`src/rtl/disp_marquee_if.sv`:
```
// rtl/disp_marquee_if.sv - bus between taxi controller and LED marquee selector
interface disp_marquee_if #(
  parameter int NUM_DIG   = 4,
  parameter int NUM_CH    = 3,
  parameter int LABEL_LEN = 5
);
  localparam int CHW = $clog2(NUM_CH + 1);

  logic                          tick;
  logic [1:0]                    state;
  logic [CHW-1:0]                sel;
  logic [NUM_CH*NUM_DIG*8-1:0]   values;
  logic [NUM_CH*LABEL_LEN*7-1:0] labels;
  logic [NUM_DIG*8-1:0]          digit;
  logic [CHW-1:0]                mq_ch;
  logic                          mq_done;

  modport master (
    output tick, state, sel, values, labels,
    input  digit, mq_ch, mq_done
  );

  modport slave (
    input  tick, state, sel, values, labels,
    output digit, mq_ch, mq_done
  );
endinterface

```
`src/rtl/disp_marquee.sv`:
```
// rtl/disp_marquee.sv - parametrised LED digit selector with idle scrolling marquee
module disp_marquee #(
  parameter int         NUM_DIG   = 4,
  parameter int         NUM_CH    = 3,
  parameter int         LABEL_LEN = 5,
  parameter int         BLINKS    = 2,
  parameter int         ON_TICKS  = 3,
  parameter int         OFF_TICKS = 3,
  parameter bit         LOOP      = 1'b1,
  parameter logic [1:0] IDLE_CODE = 2'b00
) (
  input  logic           clk,
  input  logic           rst_n,
  disp_marquee_if.slave  bus
);
  localparam int CHW    = $clog2(NUM_CH + 1);
  localparam int DW     = NUM_DIG * 8;
  localparam int PER    = ON_TICKS + OFF_TICKS;
  localparam int SCROLL = LABEL_LEN + NUM_DIG;
  localparam int CH_LEN = SCROLL + 1 + BLINKS * PER;
  localparam int PCW    = $clog2(CH_LEN + 1);
  localparam int BPW    = $clog2(PER + 1);

  if (NUM_DIG < 1 || NUM_CH < 1 || LABEL_LEN < 1 || ON_TICKS < 1 || OFF_TICKS < 1) begin : g_param_check
    $error("disp_marquee: NUM_DIG, NUM_CH, LABEL_LEN, ON_TICKS and OFF_TICKS must be >= 1");
  end

  logic [NUM_CH*DW-1:0]   lock_q, lock_d;
  logic [PCW-1:0]         pc_q, pc_d;
  logic [CHW-1:0]         ch_q, ch_d;
  logic [BPW-1:0]         bp_q, bp_d;
  logic                   stop_q, stop_d;
  logic                   prev_idle_q;
  logic [DW-1:0]          digit_q, digit_d;
  logic                   done_q, done_d;

  logic                   idle, entry;
  logic [LABEL_LEN*7-1:0] lab_row;
  logic [DW-1:0]          lock_row, man_row, frame_d;

  assign idle  = (bus.state == IDLE_CODE);
  assign entry = idle && !prev_idle_q;

  // Pick the rows of the current channel / manual selection and render the marquee frame
  always_comb begin
    lab_row  = '1;
    lock_row = '1;
    man_row  = '1;
    for (int c = 0; c < NUM_CH; c++) begin
      if (ch_q == CHW'(c)) begin
        lab_row  = bus.labels[c*LABEL_LEN*7 +: LABEL_LEN*7];
        lock_row = lock_q[c*DW +: DW];
      end
      if (bus.sel == CHW'(c + 1)) begin
        man_row = bus.values[c*DW +: DW];
      end
    end
    frame_d = '1;
    if (pc_q >= PCW'(1) && pc_q <= PCW'(SCROLL - 1)) begin
      // Window of NUM_DIG characters sliding right-to-left across the label
      for (int i = 0; i < NUM_DIG; i++) begin
        for (int j = 0; j < LABEL_LEN; j++) begin
          if (int'(pc_q) - NUM_DIG + i == j) begin
            frame_d[(NUM_DIG-1-i)*8 +: 8] = {lab_row[j*7 +: 7], 1'b1};
          end
        end
      end
    end else if (pc_q > PCW'(SCROLL) && bp_q < BPW'(ON_TICKS)) begin
      frame_d = lock_row;
    end
  end

  // Next-state for snapshot, phase/channel counters and the displayed frame
  always_comb begin
    lock_d  = lock_q;
    pc_d    = pc_q;
    ch_d    = ch_q;
    bp_d    = bp_q;
    stop_d  = stop_q;
    done_d  = 1'b0;
    digit_d = frame_d;
    if (!idle) begin
      pc_d    = '0;
      ch_d    = '0;
      bp_d    = '0;
      stop_d  = 1'b0;
      digit_d = man_row;
    end else if (entry) begin
      lock_d  = bus.values;
      pc_d    = '0;
      ch_d    = '0;
      bp_d    = '0;
      stop_d  = 1'b0;
      digit_d = '1;
    end else if (stop_q) begin
      digit_d = '1;
    end else if (bus.tick) begin
      if (pc_q == PCW'(CH_LEN - 1)) begin
        pc_d = '0;
        bp_d = '0;
        if (ch_q == CHW'(NUM_CH - 1)) begin
          ch_d   = '0;
          done_d = 1'b1;
          stop_d = ~LOOP;
        end else begin
          ch_d = ch_q + CHW'(1);
        end
      end else begin
        pc_d = pc_q + PCW'(1);
        // bp tracks the position inside the current on/off blink period
        if (pc_q == PCW'(SCROLL)) begin
          bp_d = '0;
        end else if (pc_q > PCW'(SCROLL)) begin
          bp_d = (bp_q == BPW'(PER - 1)) ? '0 : bp_q + BPW'(1);
        end
      end
    end
  end

  // State and output registers
  always_ff @(posedge clk or negedge rst_n) begin
    if (!rst_n) begin
      lock_q      <= '1;
      pc_q        <= '0;
      ch_q        <= '0;
      bp_q        <= '0;
      stop_q      <= 1'b0;
      prev_idle_q <= 1'b0;
      digit_q     <= '1;
      done_q      <= 1'b0;
    end else begin
      lock_q      <= lock_d;
      pc_q        <= pc_d;
      ch_q        <= ch_d;
      bp_q        <= bp_d;
      stop_q      <= stop_d;
      prev_idle_q <= idle;
      digit_q     <= digit_d;
      done_q      <= done_d;
    end
  end

  assign bus.digit   = digit_q;
  assign bus.mq_ch   = ch_q;
  assign bus.mq_done = done_q;
endmodule

```
`src/flat_wrapper.sv`:
```
// flat-port wrapper written by rule: the top's interface ports become plain ports
module disp_marquee_flat 
#(
  parameter int         NUM_DIG   = 4,
  parameter int         NUM_CH    = 3,
  parameter int         LABEL_LEN = 5,
  parameter int         BLINKS    = 2,
  parameter int         ON_TICKS  = 3,
  parameter int         OFF_TICKS = 3,
  parameter bit         LOOP      = 1'b1,
  parameter logic [1:0] IDLE_CODE = 2'b00
)
  (clk, rst_n, bus_tick, bus_state, bus_sel, bus_values, bus_labels, bus_digit, bus_mq_ch, bus_mq_done);
  disp_marquee_if #(.NUM_DIG(NUM_DIG), .NUM_CH(NUM_CH), .LABEL_LEN(LABEL_LEN)) bus_i ();
  input  logic clk;
  input  logic rst_n;
  input wire logic [$bits(bus_i.tick)-1:0] bus_tick;
  input wire logic [$bits(bus_i.state)-1:0] bus_state;
  input wire logic [$bits(bus_i.sel)-1:0] bus_sel;
  input wire logic [$bits(bus_i.values)-1:0] bus_values;
  input wire logic [$bits(bus_i.labels)-1:0] bus_labels;
  output wire logic [$bits(bus_i.digit)-1:0] bus_digit;
  output wire logic [$bits(bus_i.mq_ch)-1:0] bus_mq_ch;
  output wire logic [$bits(bus_i.mq_done)-1:0] bus_mq_done;
  assign bus_i.tick = bus_tick;
  assign bus_i.state = bus_state;
  assign bus_i.sel = bus_sel;
  assign bus_i.values = bus_values;
  assign bus_i.labels = bus_labels;
  assign bus_digit = bus_i.digit;
  assign bus_mq_ch = bus_i.mq_ch;
  assign bus_mq_done = bus_i.mq_done;
  disp_marquee #(.NUM_DIG(NUM_DIG), .NUM_CH(NUM_CH), .LABEL_LEN(LABEL_LEN), .BLINKS(BLINKS), .ON_TICKS(ON_TICKS), .OFF_TICKS(OFF_TICKS), .LOOP(LOOP), .IDLE_CODE(IDLE_CODE)) u_core (.clk(clk), .rst_n(rst_n), .bus(bus_i));
endmodule
```
`config.mk`:
```
export PLATFORM = asap7
export DESIGN_NAME = disp_marquee_flat
export DESIGN_NICKNAME = d
export VERILOG_FILES = /design/src/rtl/disp_marquee_if.sv /design/src/rtl/disp_marquee.sv /design/src/flat_wrapper.sv
export SDC_FILE = /design/constraint.sdc
export NUM_CORES = 1
export LEC_CHECK = 0
export BUFFER_PORTS_ARGS = -buffer_cell BUFx2_ASAP7_75t_R
export CAP_MARGIN = 25
export CORE_ASPECT_RATIO = 1.75
export CORE_UTILIZATION = 56
export CORNER = TC
export DETAILED_ROUTE_END_ITERATION = 7
export PLACE_DENSITY = 0.82
export SYNTH_ARGS = -nofsm -noshare
export SYNTH_HDL_FRONTEND = slang
export SYNTH_SLANG_ARGS = --single-unit
```
`constraint.sdc`:
```
# times in ps, capacitances in fF
create_clock -name clk -period 365 [get_ports clk]
set_clock_uncertainty 20 [all_clocks]
set_input_delay 73 -clock clk [delete_from_list [all_inputs] [get_ports clk]]
set_output_delay 73 -clock clk [all_outputs]
set_load 1 [all_outputs]
```
`asap7_excerpts/config.mk`:
```
# Some lines of asap7/config.mk
# A value set with ?= is a default, which the design's own settings replace.
export DONT_USE_CELLS          = *x1p*_ASAP7* *xp*_ASAP7*
export DONT_USE_CELLS          += SDF* ICG*
export PLACE_DENSITY ?= 0.60
export MIN_ROUTING_LAYER       ?= M2
export MIN_CLK_ROUTING_LAYER   ?= M4
export MAX_ROUTING_LAYER       ?= M7
```
`asap7_excerpts/tech.lef`:
```
# Some lines of asap7/lef/asap7_tech_1x_201209.lef
LAYER M2
  TYPE ROUTING ;
  DIRECTION HORIZONTAL ;
  WIDTH 0.018 ;
  PITCH 0.045 0.036 ;
END M2
LAYER M3
  TYPE ROUTING ;
  DIRECTION VERTICAL ;
  PITCH 0.036 ;
  WIDTH 0.018 ;
END M3
LAYER M4
  TYPE ROUTING ;
  DIRECTION HORIZONTAL ;
  PITCH 0.048 ;
  WIDTH 0.024 ;
END M4
LAYER M5
  TYPE ROUTING ;
  DIRECTION VERTICAL ;
  PITCH 0.048 ;
  WIDTH 0.024 ;
END M5
LAYER M6
  TYPE ROUTING ;
  DIRECTION HORIZONTAL ;
  PITCH 0.064 ;
  WIDTH 0.032 ;
END M6
LAYER M7
  TYPE ROUTING ;
  DIRECTION VERTICAL ;
  PITCH 0.064 ;
  WIDTH 0.032 ;
  TYPE ROUTING ;
  DIRECTION VERTICAL ;
END M7
# Some lines of asap7/lef/asap7sc7p5t_28_R_1x_220121a.lef
SITE asap7sc7p5t
  CLASS CORE ;
  SIZE 0.054 BY 0.270 ;
END asap7sc7p5t
```
`asap7_excerpts/setRC.tcl`:
```
# Some lines of asap7/setRC.tcl
# Resistance in kohm and capacitance in fF, per um of wire. Final timing uses extracted values instead.
set_layer_rc -layer M2 -resistance 4.62311E-02 -capacitance 1.84542E-01
set_layer_rc -layer M3 -resistance 3.63251E-02 -capacitance 1.53955E-01
set_layer_rc -layer M4 -resistance 2.03083E-02 -capacitance 1.89434E-01
set_layer_rc -layer M5 -resistance 1.93005E-02 -capacitance 1.71593E-01
set_layer_rc -layer M6 -resistance 1.18619E-02 -capacitance 1.76146E-01
set_layer_rc -layer M7 -resistance 1.25311E-02 -capacitance 1.47030E-01
set_wire_rc -signal -resistance 3.23151E-02 -capacitance 1.73323E-01
set_wire_rc -clock -resistance 5.13971E-02 -capacitance 1.44549E-01
```
`asap7_excerpts/cells.lib`:
```
/* Parts of the Liberty data used for synthesis and timing (excerpt, values as in the source). It
   holds, for a selection of cell families, the type with the most instances after synthesis of run
   1. It also covers part of the worst setup path after layout of run 1. Some of that path's arcs
   have their delay table, in full. Of an arc's conditions, only those that set its delay on the
   path are kept. Units and nominal conditions, the same in each file, are given once. Other cells,
   attributes and tables are omitted. */
/* asap7/lib/NLDM/asap7sc7p5t_AO_RVT_TT_nldm_211120.lib.gz */
library (asap7sc7p5t_AO_RVT_TT_nldm_211120) {
  delay_model : table_lookup;
  capacitive_load_unit (1,ff);
  leakage_power_unit : "1pW";
  time_unit : "1ps";
  voltage_unit : "1V";
  input_threshold_pct_fall : 50;
  input_threshold_pct_rise : 50;
  nom_temperature : 25;
  nom_voltage : 0.7;
  output_threshold_pct_fall : 50;
  output_threshold_pct_rise : 50;
  slew_lower_threshold_pct_fall : 10;
  slew_lower_threshold_pct_rise : 10;
  slew_upper_threshold_pct_fall : 90;
  slew_upper_threshold_pct_rise : 90;
  operating_conditions (PVT_0P7V_25C) {
    process : 1;
    temperature : 25;
    voltage : 0.7;
  }
  lu_table_template (delay_template_7x7_x1) {
    variable_1 : input_net_transition;
    variable_2 : total_output_net_capacitance;
  }
  cell (AO21x1_ASAP7_75t_R) {
    area : 0.08748;
    leakage_power () {
      value : 121.333;
    }
    pin (Y) {
      direction : output;
      function : "(A1 * A2) + (B)";
      max_capacitance : 46.08;
    }
    pin (A1) {
      direction : input;
      capacitance : 0.556025;
      rise_capacitance : 0.556025;
      fall_capacitance : 0.547479;
    }
    pin (A2) {
      direction : input;
      capacitance : 0.57002;
      rise_capacitance : 0.57002;
      fall_capacitance : 0.56961;
    }
    pin (B) {
      direction : input;
      capacitance : 0.570737;
      rise_capacitance : 0.56451;
      fall_capacitance : 0.570737;
    }
  }
  cell (AOI22x1_ASAP7_75t_R) {
    area : 0.1458;
    pin (Y) {
      direction : output;
      function : "(!A1 * !B1) + (!A1 * !B2) + (!A2 * !B1) + (!A2 * !B2)";
      max_capacitance : 46.08;
      timing () {
        related_pin : "B1";
        timing_sense : negative_unate;
        timing_type : combinational;
        when : "(!A1 * A2 * B2)";
        cell_rise (delay_template_7x7_x1) {
          index_1 ("5, 10, 20, 40, 80, 160, 320");
          index_2 ("0.72, 1.44, 2.88, 5.76, 11.52, 23.04, 46.08");
          values ( \
            "12.5369, 15.367, 20.9742, 32.1341, 54.4161, 98.921, 187.872", \
            "13.9653, 16.807, 22.4304, 33.6163, 55.8895, 100.389, 189.344", \
            "16.6124, 19.5234, 25.144, 36.3666, 58.6701, 103.122, 192.072", \
            "20.7776, 24.1448, 30.409, 41.6455, 64.0026, 108.611, 197.509", \
            "26.5023, 30.847, 38.2892, 51.5829, 74.8938, 119.463, 208.368", \
            "34.5226, 40.1649, 49.9238, 66.4103, 93.8982, 141.114, 230.361", \
            "46.2066, 53.2686, 66.1141, 87.4171, 121.917, 178.42, 273.676" \
          );
        }
      }
    }
    pin (A1) {
      direction : input;
      capacitance : 1.07125;
      rise_capacitance : 1.07125;
      fall_capacitance : 1.05369;
    }
    pin (A2) {
      direction : input;
      capacitance : 1.20547;
      rise_capacitance : 1.20541;
      fall_capacitance : 1.20547;
    }
    pin (B1) {
      direction : input;
      capacitance : 0.977455;
      rise_capacitance : 0.977455;
      fall_capacitance : 0.976512;
    }
    pin (B2) {
      direction : input;
      capacitance : 1.12135;
      rise_capacitance : 1.10734;
      fall_capacitance : 1.12135;
    }
  }
}
/* asap7/lib/NLDM/asap7sc7p5t_INVBUF_RVT_TT_nldm_220122.lib.gz */
library (asap7sc7p5t_INVBUF_RVT_TT_nldm_211120) {
  cell (BUFx2_ASAP7_75t_R) {
    area : 0.0729;
    leakage_power () {
      value : 136.426;
    }
    pin (Y) {
      direction : output;
      function : "A";
      max_capacitance : 92.16;
    }
    pin (A) {
      direction : input;
      capacitance : 0.534279;
      rise_capacitance : 0.534279;
      fall_capacitance : 0.53423;
    }
  }
}
/* asap7/lib/NLDM/asap7sc7p5t_OA_RVT_TT_nldm_211120.lib.gz */
library (asap7sc7p5t_OA_RVT_TT_nldm_211120) {
  lu_table_template (delay_template_7x7_x1) {
    variable_1 : input_net_transition;
    variable_2 : total_output_net_capacitance;
  }
  cell (OAI21x1_ASAP7_75t_R) {
    area : 0.11664;
    pin (Y) {
      direction : output;
      function : "(!A1 * !A2) + (!B)";
      max_capacitance : 46.08;
      timing () {
        related_pin : "A2";
        timing_sense : negative_unate;
        timing_type : combinational;
        cell_fall (delay_template_7x7_x1) {
          index_1 ("5, 10, 20, 40, 80, 160, 320");
          index_2 ("0.72, 1.44, 2.88, 5.76, 11.52, 23.04, 46.08");
          values ( \
            "7.93771, 10.0274, 14.1564, 22.3488, 38.6922, 71.3622, 136.674", \
            "9.15038, 11.2579, 15.4091, 23.6117, 39.9646, 72.624, 137.934", \
            "11.1191, 13.4981, 17.8524, 26.0543, 42.4635, 75.1129, 140.378", \
            "14.0621, 16.9359, 21.9755, 30.9006, 47.2554, 79.7916, 145.194", \
            "17.9028, 21.7487, 28.0838, 38.6772, 56.7831, 89.4328, 155.082", \
            "22.6691, 27.8013, 36.4449, 50.1675, 72.1214, 108.749, 174.267", \
            "28.2211, 35.3071, 47.0391, 65.5644, 94.2023, 138.655, 212.516" \
          );
        }
      }
    }
    pin (A1) {
      direction : input;
      capacitance : 1.1124;
      rise_capacitance : 1.1124;
      fall_capacitance : 1.09705;
    }
    pin (A2) {
      direction : input;
      capacitance : 0.952497;
      rise_capacitance : 0.952497;
      fall_capacitance : 0.952422;
    }
    pin (B) {
      direction : input;
      capacitance : 1.25069;
      rise_capacitance : 1.24855;
      fall_capacitance : 1.25069;
    }
  }
}
/* asap7/lib/NLDM/asap7sc7p5t_SEQ_RVT_TT_nldm_220123.lib */
library (asap7sc7p5t_SEQ_RVT_TT_nldm_220123) {
  cell (DFFASRHQNx1_ASAP7_75t_R) {
    area : 0.37908;
    leakage_power () {
      value : 288.555;
    }
    pin (QN) {
      direction : output;
      function : "IQN";
      max_capacitance : 46.08;
    }
    pin (CLK) {
      direction : input;
      capacitance : 0.462899;
      rise_capacitance : 0.462899;
      fall_capacitance : 0.461096;
    }
    pin (D) {
      direction : input;
      capacitance : 0.561679;
      rise_capacitance : 0.561679;
      fall_capacitance : 0.558755;
    }
    pin (RESETN) {
      direction : input;
      capacitance : 0.73979;
      rise_capacitance : 0.73979;
      fall_capacitance : 0.737324;
    }
    pin (SETN) {
      direction : input;
      capacitance : 1.07945;
      rise_capacitance : 1.07724;
      fall_capacitance : 1.07945;
    }
    ff (IQN,IQNN) {
      clear : "!SETN";
      clocked_on : "CLK";
      next_state : "!D";
      preset : "!RESETN";
    }
  }
}
/* asap7/lib/NLDM/asap7sc7p5t_SIMPLE_RVT_TT_nldm_211120.lib.gz */
library (asap7sc7p5t_SIMPLE_RVT_TT_nldm_211120) {
  lu_table_template (delay_template_7x7_x1) {
    variable_1 : input_net_transition;
    variable_2 : total_output_net_capacitance;
  }
  cell (AND2x2_ASAP7_75t_R) {
    area : 0.08748;
    leakage_power () {
      value : 149.786;
    }
    pin (Y) {
      direction : output;
      function : "(A * B)";
      max_capacitance : 92.16;
    }
    pin (A) {
      direction : input;
      capacitance : 0.483326;
      rise_capacitance : 0.483326;
      fall_capacitance : 0.470103;
    }
    pin (B) {
      direction : input;
      capacitance : 0.526322;
      rise_capacitance : 0.526025;
      fall_capacitance : 0.526322;
    }
  }
  cell (NOR2x1_ASAP7_75t_R) {
    area : 0.08748;
    leakage_power () {
      value : 82.0628;
    }
    pin (Y) {
      direction : output;
      function : "(!A * !B)";
      max_capacitance : 46.08;
    }
    pin (A) {
      direction : input;
      capacitance : 1.00136;
      rise_capacitance : 0.963743;
      fall_capacitance : 1.00136;
    }
    pin (B) {
      direction : input;
      capacitance : 1.01718;
      rise_capacitance : 1.01718;
      fall_capacitance : 1.01471;
    }
  }
  cell (OR4x1_ASAP7_75t_R) {
    area : 0.10206;
    pin (Y) {
      direction : output;
      function : "(A) + (B) + (C) + (D)";
      max_capacitance : 46.08;
      timing () {
        related_pin : "D";
        timing_sense : positive_unate;
        timing_type : combinational;
        cell_fall (delay_template_7x7_x1) {
          index_1 ("5, 10, 20, 40, 80, 160, 320");
          index_2 ("0.72, 1.44, 2.88, 5.76, 11.52, 23.04, 46.08");
          values ( \
            "36.674, 40.7448, 47.3437, 58.3922, 78.1093, 115.792, 190.54", \
            "37.6846, 41.7428, 48.3407, 59.393, 79.099, 116.809, 191.546", \
            "39.549, 43.6281, 50.2253, 61.2706, 80.98, 118.685, 193.412", \
            "42.9612, 47.0284, 53.5922, 64.6341, 84.3385, 122.039, 196.768", \
            "47.8582, 52.0525, 58.8766, 70.0989, 89.9795, 127.712, 202.461", \
            "54.7942, 59.236, 66.3184, 77.8726, 98.0583, 136.125, 210.858", \
            "65.7483, 70.5089, 78.165, 90.1969, 110.737, 148.931, 224.166" \
          );
        }
      }
    }
    pin (A) {
      direction : input;
      capacitance : 0.596175;
      rise_capacitance : 0.596175;
      fall_capacitance : 0.592498;
    }
    pin (B) {
      direction : input;
      capacitance : 0.551855;
      rise_capacitance : 0.541074;
      fall_capacitance : 0.551855;
    }
    pin (C) {
      direction : input;
      capacitance : 0.547777;
      rise_capacitance : 0.537029;
      fall_capacitance : 0.547777;
    }
    pin (D) {
      direction : input;
      capacitance : 0.567232;
      rise_capacitance : 0.554792;
      fall_capacitance : 0.567232;
    }
  }
}
```
**Word-level counts from Yosys, hierarchy flattened**

Index checks and enable logic that the tools add are counted.

- Input bits: 208
- Output and inout bits: 35
- Word-level logic and storage cells: 123
- Flip-flop bits (word level): 141

- Add/sub/neg operators: 7
- Order comparisons: 4
- Mux-type cells: 62
- Equal/unequal tests: 28
- Reduce and logical (&&, ||, !) cells: 14

Operator list:

| kind | number |
|---|---|
| 32-bit two-way mux | 11 |
| 32-bit by 3-bit equality test with 1-bit output (second input constant) | 8 |
| 8-bit two-way mux | 20 |
| 32-bit by 2-bit equality test with 1-bit output (second input constant) | 4 |
| 32-bit by 4-bit equality test with 1-bit output (second input constant) | 4 |
| 32-bit logical NOT | 4 |
| 35-bit two-way mux | 3 |
| 32-bit by 3-bit adder with 32-bit output (second input constant) | 2 |
| 32-bit by 2-bit adder with 32-bit output (second input constant) | 1 |
| 5-bit two-way mux | 5 |
| 3-bit two-way mux | 8 |
| 2-bit two-way mux | 6 |
| 1-bit two-way mux | 9 |
| 3-bit != test (second input constant) | 3 |
| 2-bit equality test (second input constant) | 3 |
| 3-bit AND reduction | 2 |
| 5-bit by 3-bit subtractor with 6-bit output (second input constant) | 1 |
| 5-bit by 1-bit adder with 5-bit output (second input constant) | 1 |
| 5-bit by 4-bit equality test with 1-bit output (second input constant) | 1 |
| 5-bit equality test (second input constant) | 1 |
| 5-bit by 1-bit greater-or-equal comparator with 1-bit output (second input constant) | 1 |
| 5-bit by 4-bit > comparator with 1-bit output (second input constant) | 1 |
| 5-bit by 4-bit less-or-equal comparator with 1-bit output (second input constant) | 1 |
| 5-bit != test (second input constant) | 1 |
| other kinds (9) | 14 |

**Longest topological paths before layout**

Gate-level depths: netlist of run 1.

- Depth after elaboration: 13
- Gate-level depth with buffers: 8
- Mapped depth without buffers: 6

**Worst setup path before layout of run 1**

No wires, ideal clock.

- Kind: reg2reg
- Start: reg u_core.ch_q[1], in the netlist u_core.bus.mq_ch[1]
- End: reg u_core.digit_q[2], in the netlist u_core.bus.digit[2]
- Setup slack: 56.8 ps
- Path buffers: 2
- Data required time: 317.4 ps
- Stages on the path, launching flop included: 8
- Data arrival time: 260.6 ps
- Setup time: 27.6 ps
- Period minus slack after synthesis: 308.2 ps
- Path through: DFFASRHQNx1 -> INVx2 -> BUFx3 -> BUFx3 -> OAI21x1 -> AO22x1 -> OR4x1 -> AOI22x1

- Longest elaborated chain between the ends: 13
- Elaborated cells on any way between the ends: 19
- Those cells by class: eq/ne: 2; mux: 16; reduce/logical: 1

RTL lines:

| what | line | source |
|---|---|---|
| start: declaration | disp_marquee.sv:30 | `logic [CHW-1:0] ch_q, ch_d;` |
| start signal: assignment | disp_marquee.sv:134 | `ch_q <= ch_d;` |
| 2-bit logical NOT | disp_marquee.sv:50 | `if (ch_q == CHW'(c)) begin` |
| 35-bit two-way mux (3 in series) | disp_marquee.sv:50 |  |
| 8-bit two-way mux (5 in series) | disp_marquee.sv:63 | `if (int'(pc_q) - NUM_DIG + i == j) begin` |
| 32-bit two-way mux (*) | disp_marquee.sv:59 | `if (pc_q >= PCW'(1) && pc_q <= PCW'(SCROLL - 1)) begin` |
| 32-bit two-way mux (*) | disp_marquee.sv:95 | `end else if (stop_q) begin` |
| 32-bit two-way mux (*) | disp_marquee.sv:88 | `end else if (entry) begin` |
| 32-bit two-way mux (*) | disp_marquee.sv:82 | `if (!idle) begin` |
| named net u_core.digit_d[2] | disp_marquee.sv:34 | `logic [DW-1:0] digit_q, digit_d;` |
| end signal: assignment | disp_marquee.sv:138 | `digit_q <= digit_d;` |
| end: declaration | disp_marquee.sv:34 |  |

Mark *: on every way through the listed nets, which the timed path passes. The rest lies on a longest branch.
A chain may end at the register's enable or synchronous reset.

**Final worst setup path of run 1**

- Start: reg u_core.ch_q[0], in the netlist u_core.bus.mq_ch[0]
- End: reg u_core.digit_q[3], in the netlist u_core.bus.digit[3]

Same word-level chain as after synthesis.

**Cells and area after synthesis of run 1, for the excerpt's cell types**

Cells by type:

| cell type | number | area of all instances (sq um) |
|---|---|---|
| AO21x1 | 235 | 20.558 |
| DFFASRHQNx1 | 141 | 53.450 |
| NOR2x1 | 111 | 9.710 |
| AND2x2 | 108 | 9.448 |
| BUFx2 | 63 | 4.593 |
| OAI21x1 | 30 | 3.499 |
| AOI22x1 | 19 | 2.770 |
| OR4x1 | 7 | 0.714 |
| types not in the excerpt (32) | 393 | 40.416 |
| total | 1,107 | 145.158 |

**Worst setup path after layout of run 1, arc by arc**

Extracted parasitics: loads include the wires, and delays are computed at the effective capacitance, not at the whole load.

- Kind: reg2reg
- Clock arrival at the launching flip-flop: 85.1 ps

Arc by arc:

| cell type | timing arc | edges | input wire delay (ps) | slew at the input (ps) | fanout | load capacitance (fF) | cell delay (ps) | output arrival (ps) |
|---|---|---|---|---|---|---|---|---|
| DFFASRHQNx1 | CLK -> QN | rise -> rise | 0.0 | 14.7 | 3 | 4.39 | 75.6 | 160.6 |
| BUFx6f | A -> Y | rise -> rise | 0.2 | 53.8 | 50 | 38.12 | 41.0 | 201.8 |
| AND2x2 | B -> Y | rise -> rise | 24.5 | 98.9 | 1 | 0.67 | 36.0 | 262.3 |
| AO21x1 | B -> Y | rise -> rise | 0.1 | 11.3 | 1 | 1.48 | 19.1 | 281.4 |
| OAI21x1 | A2 -> Y | rise -> fall | 0.2 | 18.6 | 4 | 3.03 | 17.7 | 299.4 |
| AO22x1 | A2 -> Y | fall -> fall | 0.4 | 26.4 | 1 | 0.65 | 29.6 | 329.5 |
| OR4x1 | D -> Y | fall -> fall | 0.0 | 11.3 | 1 | 2.66 | 47.3 | 376.8 |
| AOI22x1 | B1 -> Y | fall -> rise | 0.7 | 30.1 | 1 | 0.65 | 18.4 | 395.9 |

- Data arrival time: 395.9 ps
- Data required time: 405.6 ps
- Setup slack: 9.7 ps

==> results of run 1 <==
==> cells in the mapped netlist (all sizes together) <==
cell type	number
OAI22	31
AND2	110
AND4	9
TIEHI	1
NAND2	22
OR5	1
OR4	8
AO21	235
AOI221	1
AO221	28
OAI21	30
DFFASRHQN	141
AOI21	4
OR2	5
NOR3	1
AO32	16
XNOR2	1
NAND3	1
AO22	40
BUF	98
AND3	25
INV	63
XOR2	1
NOR2	111
AOI22	19
OA21	33
OR3	49
AND5	9
OA22	1
OA211	13
==> power groups by stage <==
stage               Combinational (W)  Sequential [W]  Clock, W
floorplan                    0.000220        0.000482         0
global placement             0.000307        0.000488         0
detailed placement           0.000309        0.000488         0
CTS                          0.000329        0.000481  0.000449
global route                 0.000349        0.000484  0.000464
finish                       0.000334        0.000482  0.000451
==> worst max-delay path by stage <==
stage | endpoint | slack, ps | cells after the start
2_1_floorplan | u_core.bus.digit[2] | 57 | 7
3_3_place_gp | u_core.bus.digit[20] | 22 | 6
3_5_place_dp | u_core.bus.digit[4] | 19 | 6
4_1_cts | bus_mq_ch[1] | 0.2 | 3
5_1_grt | bus_mq_ch[0] | 0.9 | 3
6_report | u_core.bus.digit[3] | 10 | 7
==> metrics by stage <==
step / total power (W) / setup WS (ps) / area [um2] / std cells / hold slack [ps]
3_5_place_dp: 0.000798 / 19.2 / 170 / 1585 / 51.4
5_1_grt: 0.00130 / 0.855 / 183 / 1725 / 0.0731
2_1_floorplan: 0.000702 / 56.8 / 151 / 1247 / 26.3
6_report: 0.00127 / 9.68 / 183 / 1725 / 4.44
3_3_place_gp: 0.000794 / 21.6 / 170 / 1585 / 51.0
4_1_cts: 0.00126 / 0.173 / 182 / 1717 / 1.43
==> registers in the layout, indices dropped and copies added (netlist names) <==
name / flops
u_core.bp_q: 3
u_core.bus.mq_done: 1
u_core.bus.digit: 32
u_core.stop_q: 1
u_core.lock_q: 96
u_core.prev_idle_q: 1
u_core.bus.mq_ch: 2
u_core.pc_q: 5
==> metal layers <==
layer	up-vias	global-route usage
M1	4713	-
M2	6813	0.330
M3	1334	0.335
M4	193	0.0467
M5	10	0.0528
M6	0	0
M7	-	0
==> timing repair <==
action	4_1_cts	5_1_grt
hold buffers	101	7
endpoints found under the setup margin	2	2
setup buffers	0	1
gates resized for setup	3	1
hold endpoints to repair	136	7
==> critical path, cell delays in order (launching register included) <==
cell and delay (ps):
DFFASRHQNx1_ASAP7_75t_R 76, BUFx6f_ASAP7_75t_R 41, AND2x2_ASAP7_75t_R 36, AO21x1_ASAP7_75t_R 19, OAI21x1_ASAP7_75t_R 18, AO22x1_ASAP7_75t_R 30, OR4x1_ASAP7_75t_R 47, AOI22x1_ASAP7_75t_R 18
==> cell type report <==
type,instances,area [um2],share of cell area
multi-input combinational,804,80.2,0.439
sequential,141,53.5,0.292
timing repair buffer,389,30.4,0.166
tie,141,6.17,0.0337
clock buffer,28,4.87,0.0266
tap,156,4.55,0.0249
inverter,63,2.87,0.0157
clock inverter,3,0.262,0.00144
==> cell families (layout without fill, tap and decap cells) <==
group | after synthesis | after routing | synth area share
other | 1 | 141 | 0.000301
AO/OA/AOI/OAI | 451 | 451 | 0.332
buffers and inverters | 161 | 483 | 0.0786
AND/OR/NAND/NOR | 351 | 351 | 0.218
flip-flops | 141 | 141 | 0.368
XOR/XNOR | 2 | 2 | 0.00221
==> tab_implementation.tex, run 1 <==
\begin{tabular}{lr}
\hline
Metric & Value \\
\hline
\multicolumn{2}{l}{\textbf{Power and ir drop}} \\
Leakage power figure & 140 nW \\
Fraction of power consumed by sequential logic & 0.380 \\
Relative contribution of combinational cells to total power & 0.264 \\
Switch Pwr & 0.000373 W \\
Switching part of the total & 0.294 \\
Cell internal pwr & 0.000894 W \\
Proportion of power drawn by the clock network & 0.356 \\
Total power per unit cell area & 6930 nW/um2 \\
IR Drop Worst-Case VDD & 2.69 mV \\
\multicolumn{2}{l}{\textbf{Timing}} \\
Final setup violation count & 0 \\
Count of pins over their slew limit & 0 \\
Post-route fraction of the period consumed by the critical path & 0.973 \\
Maximum frequency from static timing analysis & 2810 MHz \\
RSZ-0062 raised after global routing & false \\
Fin crit period & 355 ps \\
Measured slew at the worst slew-check pin & 150 ps \\
Post-Route Setup TNS & 0 ps \\
Max transition margin & 0.530 \\
Final hold violations & 0 \\
\multicolumn{2}{l}{\textbf{Clock tree}} \\
Number of buffers between clock root and the deepest sink & 2 \\
Clock tree from TritonCTS & done \\
Clock transition at the registers of the reported paths & 16 ps \\
Number of CTS-inserted buffers & 17 \\
Clock latency on the worst-skew pair & 87 ps \\
Root cell of the clock tree & BUFx4\_ASAP7\_75t\_R \\
Number of H-tree branching levels & 4 \\
\# clock sinks & 141 \\
\multicolumn{2}{l}{\textbf{GRT}} \\
Wire length of the first global-routing pass & 6420 um \\
Total congestion overflow & 0 \\
Maximum number of pins on one net before global-route repair & 66 \\
GRT Resource Usage Total & 0.157 \\
Vias in the first global route & 12100 \\
\multicolumn{2}{l}{\textbf{Final layout}} \\
Filler instances & 1321 \\
Leading cell type in the layout, fill and taps excluded & BUFx2\_ASAP7\_75t\_R \\
Final \#Nets & 1765 \\
Final core utilization & 0.718 \\
Antenna diodes & 0 \\
Fraction of final layout cells sized beyond drive strength 1 & 0.379 \\
Most frequent cells in the layout & BUFx2\_ASAP7\_75t\_R, AO21x1\_ASAP7\_75t\_R, DFFASRHQNx1\_ASAP7\_75t\_R, TIEHIx1\_ASAP7\_75t\_R, NOR2x1\_ASAP7\_75t\_R \\
Layout area overhead & 25.9\% \\
\multicolumn{2}{l}{\textbf{Floorplan}} \\
Site row count & 78 \\
Area of the die & 330 um2 \\
Die Ht & 23.3 um \\
Io pins & 243 \\
Effective utilization at floorplan & 0.570 \\
Horiz. Die Dim & 14.2 um \\
Core Region & 255 um2 \\
\multicolumn{2}{l}{\textbf{Synthesis}} \\
Synth area leaders & DFFASRHQNx1\_ASAP7\_75t\_R, AO21x1\_ASAP7\_75t\_R, NOR2x1\_ASAP7\_75t\_R, AND2x2\_ASAP7\_75t\_R, AO22x1\_ASAP7\_75t\_R \\
Post-synthesis cell count & 1107 \\
Summed instance area of the synthesized netlist & 145 um2 \\
Sequential cell area fraction in the yosys report & 0.368 \\
Post-synth top area share & 0.368 \\
Cell type with the largest total area after synthesis & DFFASRHQNx1\_ASAP7\_75t\_R \\
\#FFs+latches synth & 141 \\
Count of different cell masters after synthesis & 40 \\
Average footprint of a synthesized cell & 0.131 um2 \\
Yosys warns & 1 \\
\multicolumn{2}{l}{\textbf{Route}} \\
Number of vias after detailed routing & 13100 \\
Wire length on M2 & 1190 um \\
Routed wirelength normalized by instance count & 2.47 um \\
WL M3 & 2180 um \\
Number of nets with antenna violations after detailed routing & 0 \\
Ratio of routed vias to standard cells & 7.57 \\
First-pass iteration count of the detailed router & 4 \\
Final routed DRC violation total & 0 \\
Topmost layer with routed signal wires & M6 \\
Final routed wirelength across all metal layers & 4260 um \\
M4 routed WL & 688 um \\
1st-iter DRT viols & 353 \\
\multicolumn{2}{l}{\textbf{Placed design}} \\
Final HPWL from detailed placement & 3030 um \\
Buffers on Ports & 242 \\
Gpl congestion & 0.573 \\
\multicolumn{2}{l}{\textbf{Min path}} \\
Class of the worst hold path & in -> reg \\
Hold Path Stages & 3 \\
Hold wc startpoint & bus\_values[24] \\
End point of the most critical hold path & u\_core.lock\_q[24] \\
\multicolumn{2}{l}{\textbf{Setup path}} \\
Depth of the worst register-to-register path & 7 \\
Crit path kind & reg -> reg \\
R2r setup slk & 10 ps \\
Largest fanout on the critical path & 50 \\
Worst setup startpoint & u\_core.bus.mq\_ch[0] \\
Arrival @ worst endpoint & 396 ps \\
Startpoint of the lowest-slack register-to-register path & u\_core.bus.mq\_ch[0] \\
Capture instance of the worst register-to-register path & u\_core.bus.digit[3] \\
Required time of the critical path & 406 ps \\
Startpoint kind of the worst setup timing path & flop \\
Category of the worst setup path capture point & flop \\
\multicolumn{2}{l}{\textbf{Run}} \\
Reported max-cap violation count & 0 \\
\multicolumn{2}{l}{\textbf{Run status}} \\
Status & completed \\
\hline
\end{tabular}
Note: power is estimated with default switching activity, not from simulation.
==> inputs of run 2 (changes only) <==
==> constraint.sdc (replaced) <==
# times in ps, capacitances in fF
create_clock -name clk -period 365 [get_ports clk]
set_clock_uncertainty 20 [all_clocks]
set_input_delay 54.75 -clock clk [delete_from_list [all_inputs] [get_ports clk]]
set_output_delay 54.75 -clock clk [all_outputs]
set_load 1 [all_outputs]
==> tab_implementation.tex, run 2 (synthesis gave the netlist of run 1 again) <==
\begin{tabular}{lr}
\hline
Metric & Value \\
\hline
\multicolumn{2}{l}{\textbf{Timing}} \\
Final setup violation count & 1 (was 0) \\
Final worst setup slack & -0.992 ps (was 9.68 ps) \\
Fin crit period & 366 ps (was 355 ps) \\
Final hold violations & 0 (unchanged) \\
Post-route fraction of the period consumed by the critical path & 1.00 (was 0.973) \\
Measured slew at the worst slew-check pin & 156 ps (was 150 ps) \\
Count of pins over their slew limit & 0 (unchanged) \\
Post-Route Setup TNS & -0.992 ps (was 0 ps) \\
RSZ-0062 raised after global routing & true (was false) \\
Maximum frequency from static timing analysis & 2730 MHz (was 2810 MHz) \\
Worst Hold Margin & 4.36 ps (was 4.44 ps) \\
Max transition margin & 0.513 (was 0.530) \\
\multicolumn{2}{l}{\textbf{Setup path}} \\
Category of the worst setup path capture point & flop (unchanged) \\
Required time of the critical path & 407 ps (was 406 ps) \\
Crit-path slowest cell & DFFASRHQNx1\_ASAP7\_75t\_R (unchanged) \\
Arrival @ worst endpoint & 408 ps (was 396 ps) \\
Slowest stage delay, CP & 66 ps (was 76 ps) \\
Largest fanout on the critical path & 50 (unchanged) \\
Number of buffer and inverter stages on the critical path & 2 (was 1) \\
Startpoint kind of the worst setup timing path & flop (unchanged) \\
Delay-heaviest family, CP & buffers and inverters (was compound AO/OA/AOI/OAI gates) \\
Crit path kind & reg -> reg (unchanged) \\
Cell-by-cell listing of the critical path & BUFx10, BUFx3, OR3x1, OAI21x1, AO22x1, OR4x1, AOI22x1 (was BUFx6f, AND2x2, AO21x1, OAI21x1, AO22x1, OR4x1, AOI22x1) \\
\multicolumn{2}{l}{\textbf{GRT}} \\
GRT Resource Usage Total & 0.167 (was 0.157) \\
Maximum number of pins on one net before global-route repair & 62 (was 66) \\
Wire length of the first global-routing pass & 6800 um (was 6420 um) \\
Vias in the first global route & 12800 (was 12100) \\
Total congestion overflow & 0 (unchanged) \\
\multicolumn{2}{l}{\textbf{Run status}} \\
Status & finished, violations left (was completed) \\
Violated checks & setup timing \\
\multicolumn{2}{l}{\textbf{Route}} \\
Number of vias after detailed routing & 13700 (was 13100) \\
M4 routed WL & 747 um (was 688 um) \\
Number of nets with antenna violations after detailed routing & 0 (unchanged) \\
Wire length on M2 & 1190 um (about the same) \\
First-pass iteration count of the detailed router & 4 (unchanged) \\
Routed wirelength normalized by instance count & 2.48 um (was 2.47 um) \\
Final routed wirelength across all metal layers & 4550 um (was 4260 um) \\
Final routed DRC violation total & 0 (unchanged) \\
Ratio of routed vias to standard cells & 7.45 (was 7.57) \\
WL M3 & 2380 um (was 2180 um) \\
1st-iter DRT viols & 372 (was 353) \\
\multicolumn{2}{l}{\textbf{Power and ir drop}} \\
Sum of internal, switching and leakage power & 0.00129 W (was 0.00127 W) \\
Leakage power figure & 146 nW (was 140 nW) \\
IR Drop Worst-Case VDD & 3.30 mV (was 2.69 mV) \\
Total power per unit cell area & 6770 nW/um2 (was 6930 nW/um2) \\
\multicolumn{2}{l}{\textbf{Final layout}} \\
Final \#Nets & 1872 (was 1765) \\
Biggest register & u\_core.lock\_q (unchanged) \\
Most frequent cells in the layout & BUFx2\_ASAP7\_75t\_R, AO21x1\_ASAP7\_75t\_R, DFFASRHQNx1\_ASAP7\_75t\_R, TIEHIx1\_ASAP7\_75t\_R, NOR2x1\_ASAP7\_75t\_R (unchanged) \\
Final instance area & 190 um2 (was 183 um2) \\
Antenna diodes & 0 (unchanged) \\
Leading cell type in the layout, fill and taps excluded & BUFx2\_ASAP7\_75t\_R (unchanged) \\
Layout area overhead & 31.2\% (was 25.9\%) \\
Fraction of final layout cells sized beyond drive strength 1 & 0.419 (was 0.379) \\
Flip-flop count of the largest register after layout & 96 (unchanged) \\
\multicolumn{2}{l}{\textbf{Floorplan}} \\
Core Region & 255 um2 (unchanged) \\
Io pins & 243 (unchanged) \\
Horiz. Die Dim & 14.2 um (unchanged) \\
Area of the die & 330 um2 (unchanged) \\
Effective utilization at floorplan & 0.570 (unchanged) \\
Site row count & 78 (unchanged) \\
Die Ht & 23.3 um (unchanged) \\
\multicolumn{2}{l}{\textbf{Clock tree}} \\
Clock tree from TritonCTS & done (unchanged) \\
Root cell of the clock tree & BUFx4\_ASAP7\_75t\_R (unchanged) \\
Number of H-tree branching levels & 4 (unchanged) \\
\# clock sinks & 141 (unchanged) \\
Clock transition at the registers of the reported paths & 15 ps (was 16 ps) \\
Post-cts sizing count & 0 (was 3) \\
Number of CTS-inserted buffers & 17 (unchanged) \\
Number of buffers between clock root and the deepest sink & 2 (unchanged) \\
Clock latency on the worst-skew pair & 87 ps (about the same) \\
\multicolumn{2}{l}{\textbf{Placed design}} \\
Post-placement setup slack & 18.3 ps (was 19.2 ps) \\
Placed Instance Area & 169 um2 (was 170 um2) \\
Final HPWL from detailed placement & 3060 um (was 3030 um) \\
Buffers on Ports & 242 (unchanged) \\
Gpl congestion & 0.570 (was 0.573) \\
\multicolumn{2}{l}{\textbf{Run}} \\
Reported max-cap violation count & 0 (unchanged) \\
\multicolumn{2}{l}{\textbf{Min path}} \\
Class of the worst hold path & in -> reg (unchanged) \\
\hline
\end{tabular}
[run 2: final cells by class]
class | count | area [um2]
clock inverter | 10 | 1.14
inverter | 63 | 2.86
tap | 156 | 4.55
clock buffer | 22 | 4.23
fill | 1246 | 64.3
multi-input combinational | 804 | 80.2
timing repair buffer | 496 | 37.8
sequential | 141 | 53.5
tie | 141 | 6.17
[run 2: metrics by stage]
stage                      util  cells
after floorplan               -   1247
after global placement    0.664   1583
after detailed placement  0.664   1583
after CTS                 0.743   1817
after global routing      0.748   1833
final                     0.748   1833
[run 2: worst register-to-register path: stages, from the launching register on]
cell and delay, ps:
DFFASRHQNx1_ASAP7_75t_R 66, BUFx10_ASAP7_75t_R 38, BUFx3_ASAP7_75t_R 76, OR3x1_ASAP7_75t_R 27, OAI21x1_ASAP7_75t_R 19, AO22x1_ASAP7_75t_R 31
OR4x1_ASAP7_75t_R 47, AOI22x1_ASAP7_75t_R 20
[run 2: where the power goes]
group	total [W]	internal (W)	switching [W]	leakage, nW
Clock	0.000450	0.000252	0.000198	7.37
Sequential	0.000483	0.000441	0.0000413	24.5
Combinational	0.000357	0.000196	0.000161	114
Total	0.00129	0.000889	0.000400	146
[run 2: worst paths after layout]
path / to / from / slack [ps] / cells after the start
setup / recovery: u_core.bus.digit[2] / u_core.bus.mq_ch[1] / -1 / 7
hold / removal: u_core.lock_q[18] / bus_values[18] / 4 / 4
setup reg to reg: u_core.bus.digit[2] / u_core.bus.mq_ch[1] / -1 / 7
hold reg to reg: u_core.lock_q[70] / u_core.lock_q[70] / 53 / 2
max in group asynchronous: u_core.lock_q[22] / rst_n / 191 / 5
min in group asynchronous: u_core.lock_q[32] / rst_n / 16 / 4
[run 2: per-layer routing]
| layer | track usage | vias up | share of wire |
|---|---|---|---|
| M7 | 0 | - | 0 |
| M6 | 0 | 0 | 0 |
| M5 | 0.0607 | 0 | 0.048 |
| M4 | 0.0599 | 204 | 0.16 |
| M3 | 0.364 | 1490 | 0.52 |
| M2 | 0.328 | 7038 | 0.26 |
| M1 | - | 4928 | - |
[run 2: timing repair]
item | in CTS | in global routing
endpoints found under the hold margin | 172 | 16
endpoints found under the setup margin | 0 | 1
setup buffers | 0 | 0
hold buffers | 202 | 16
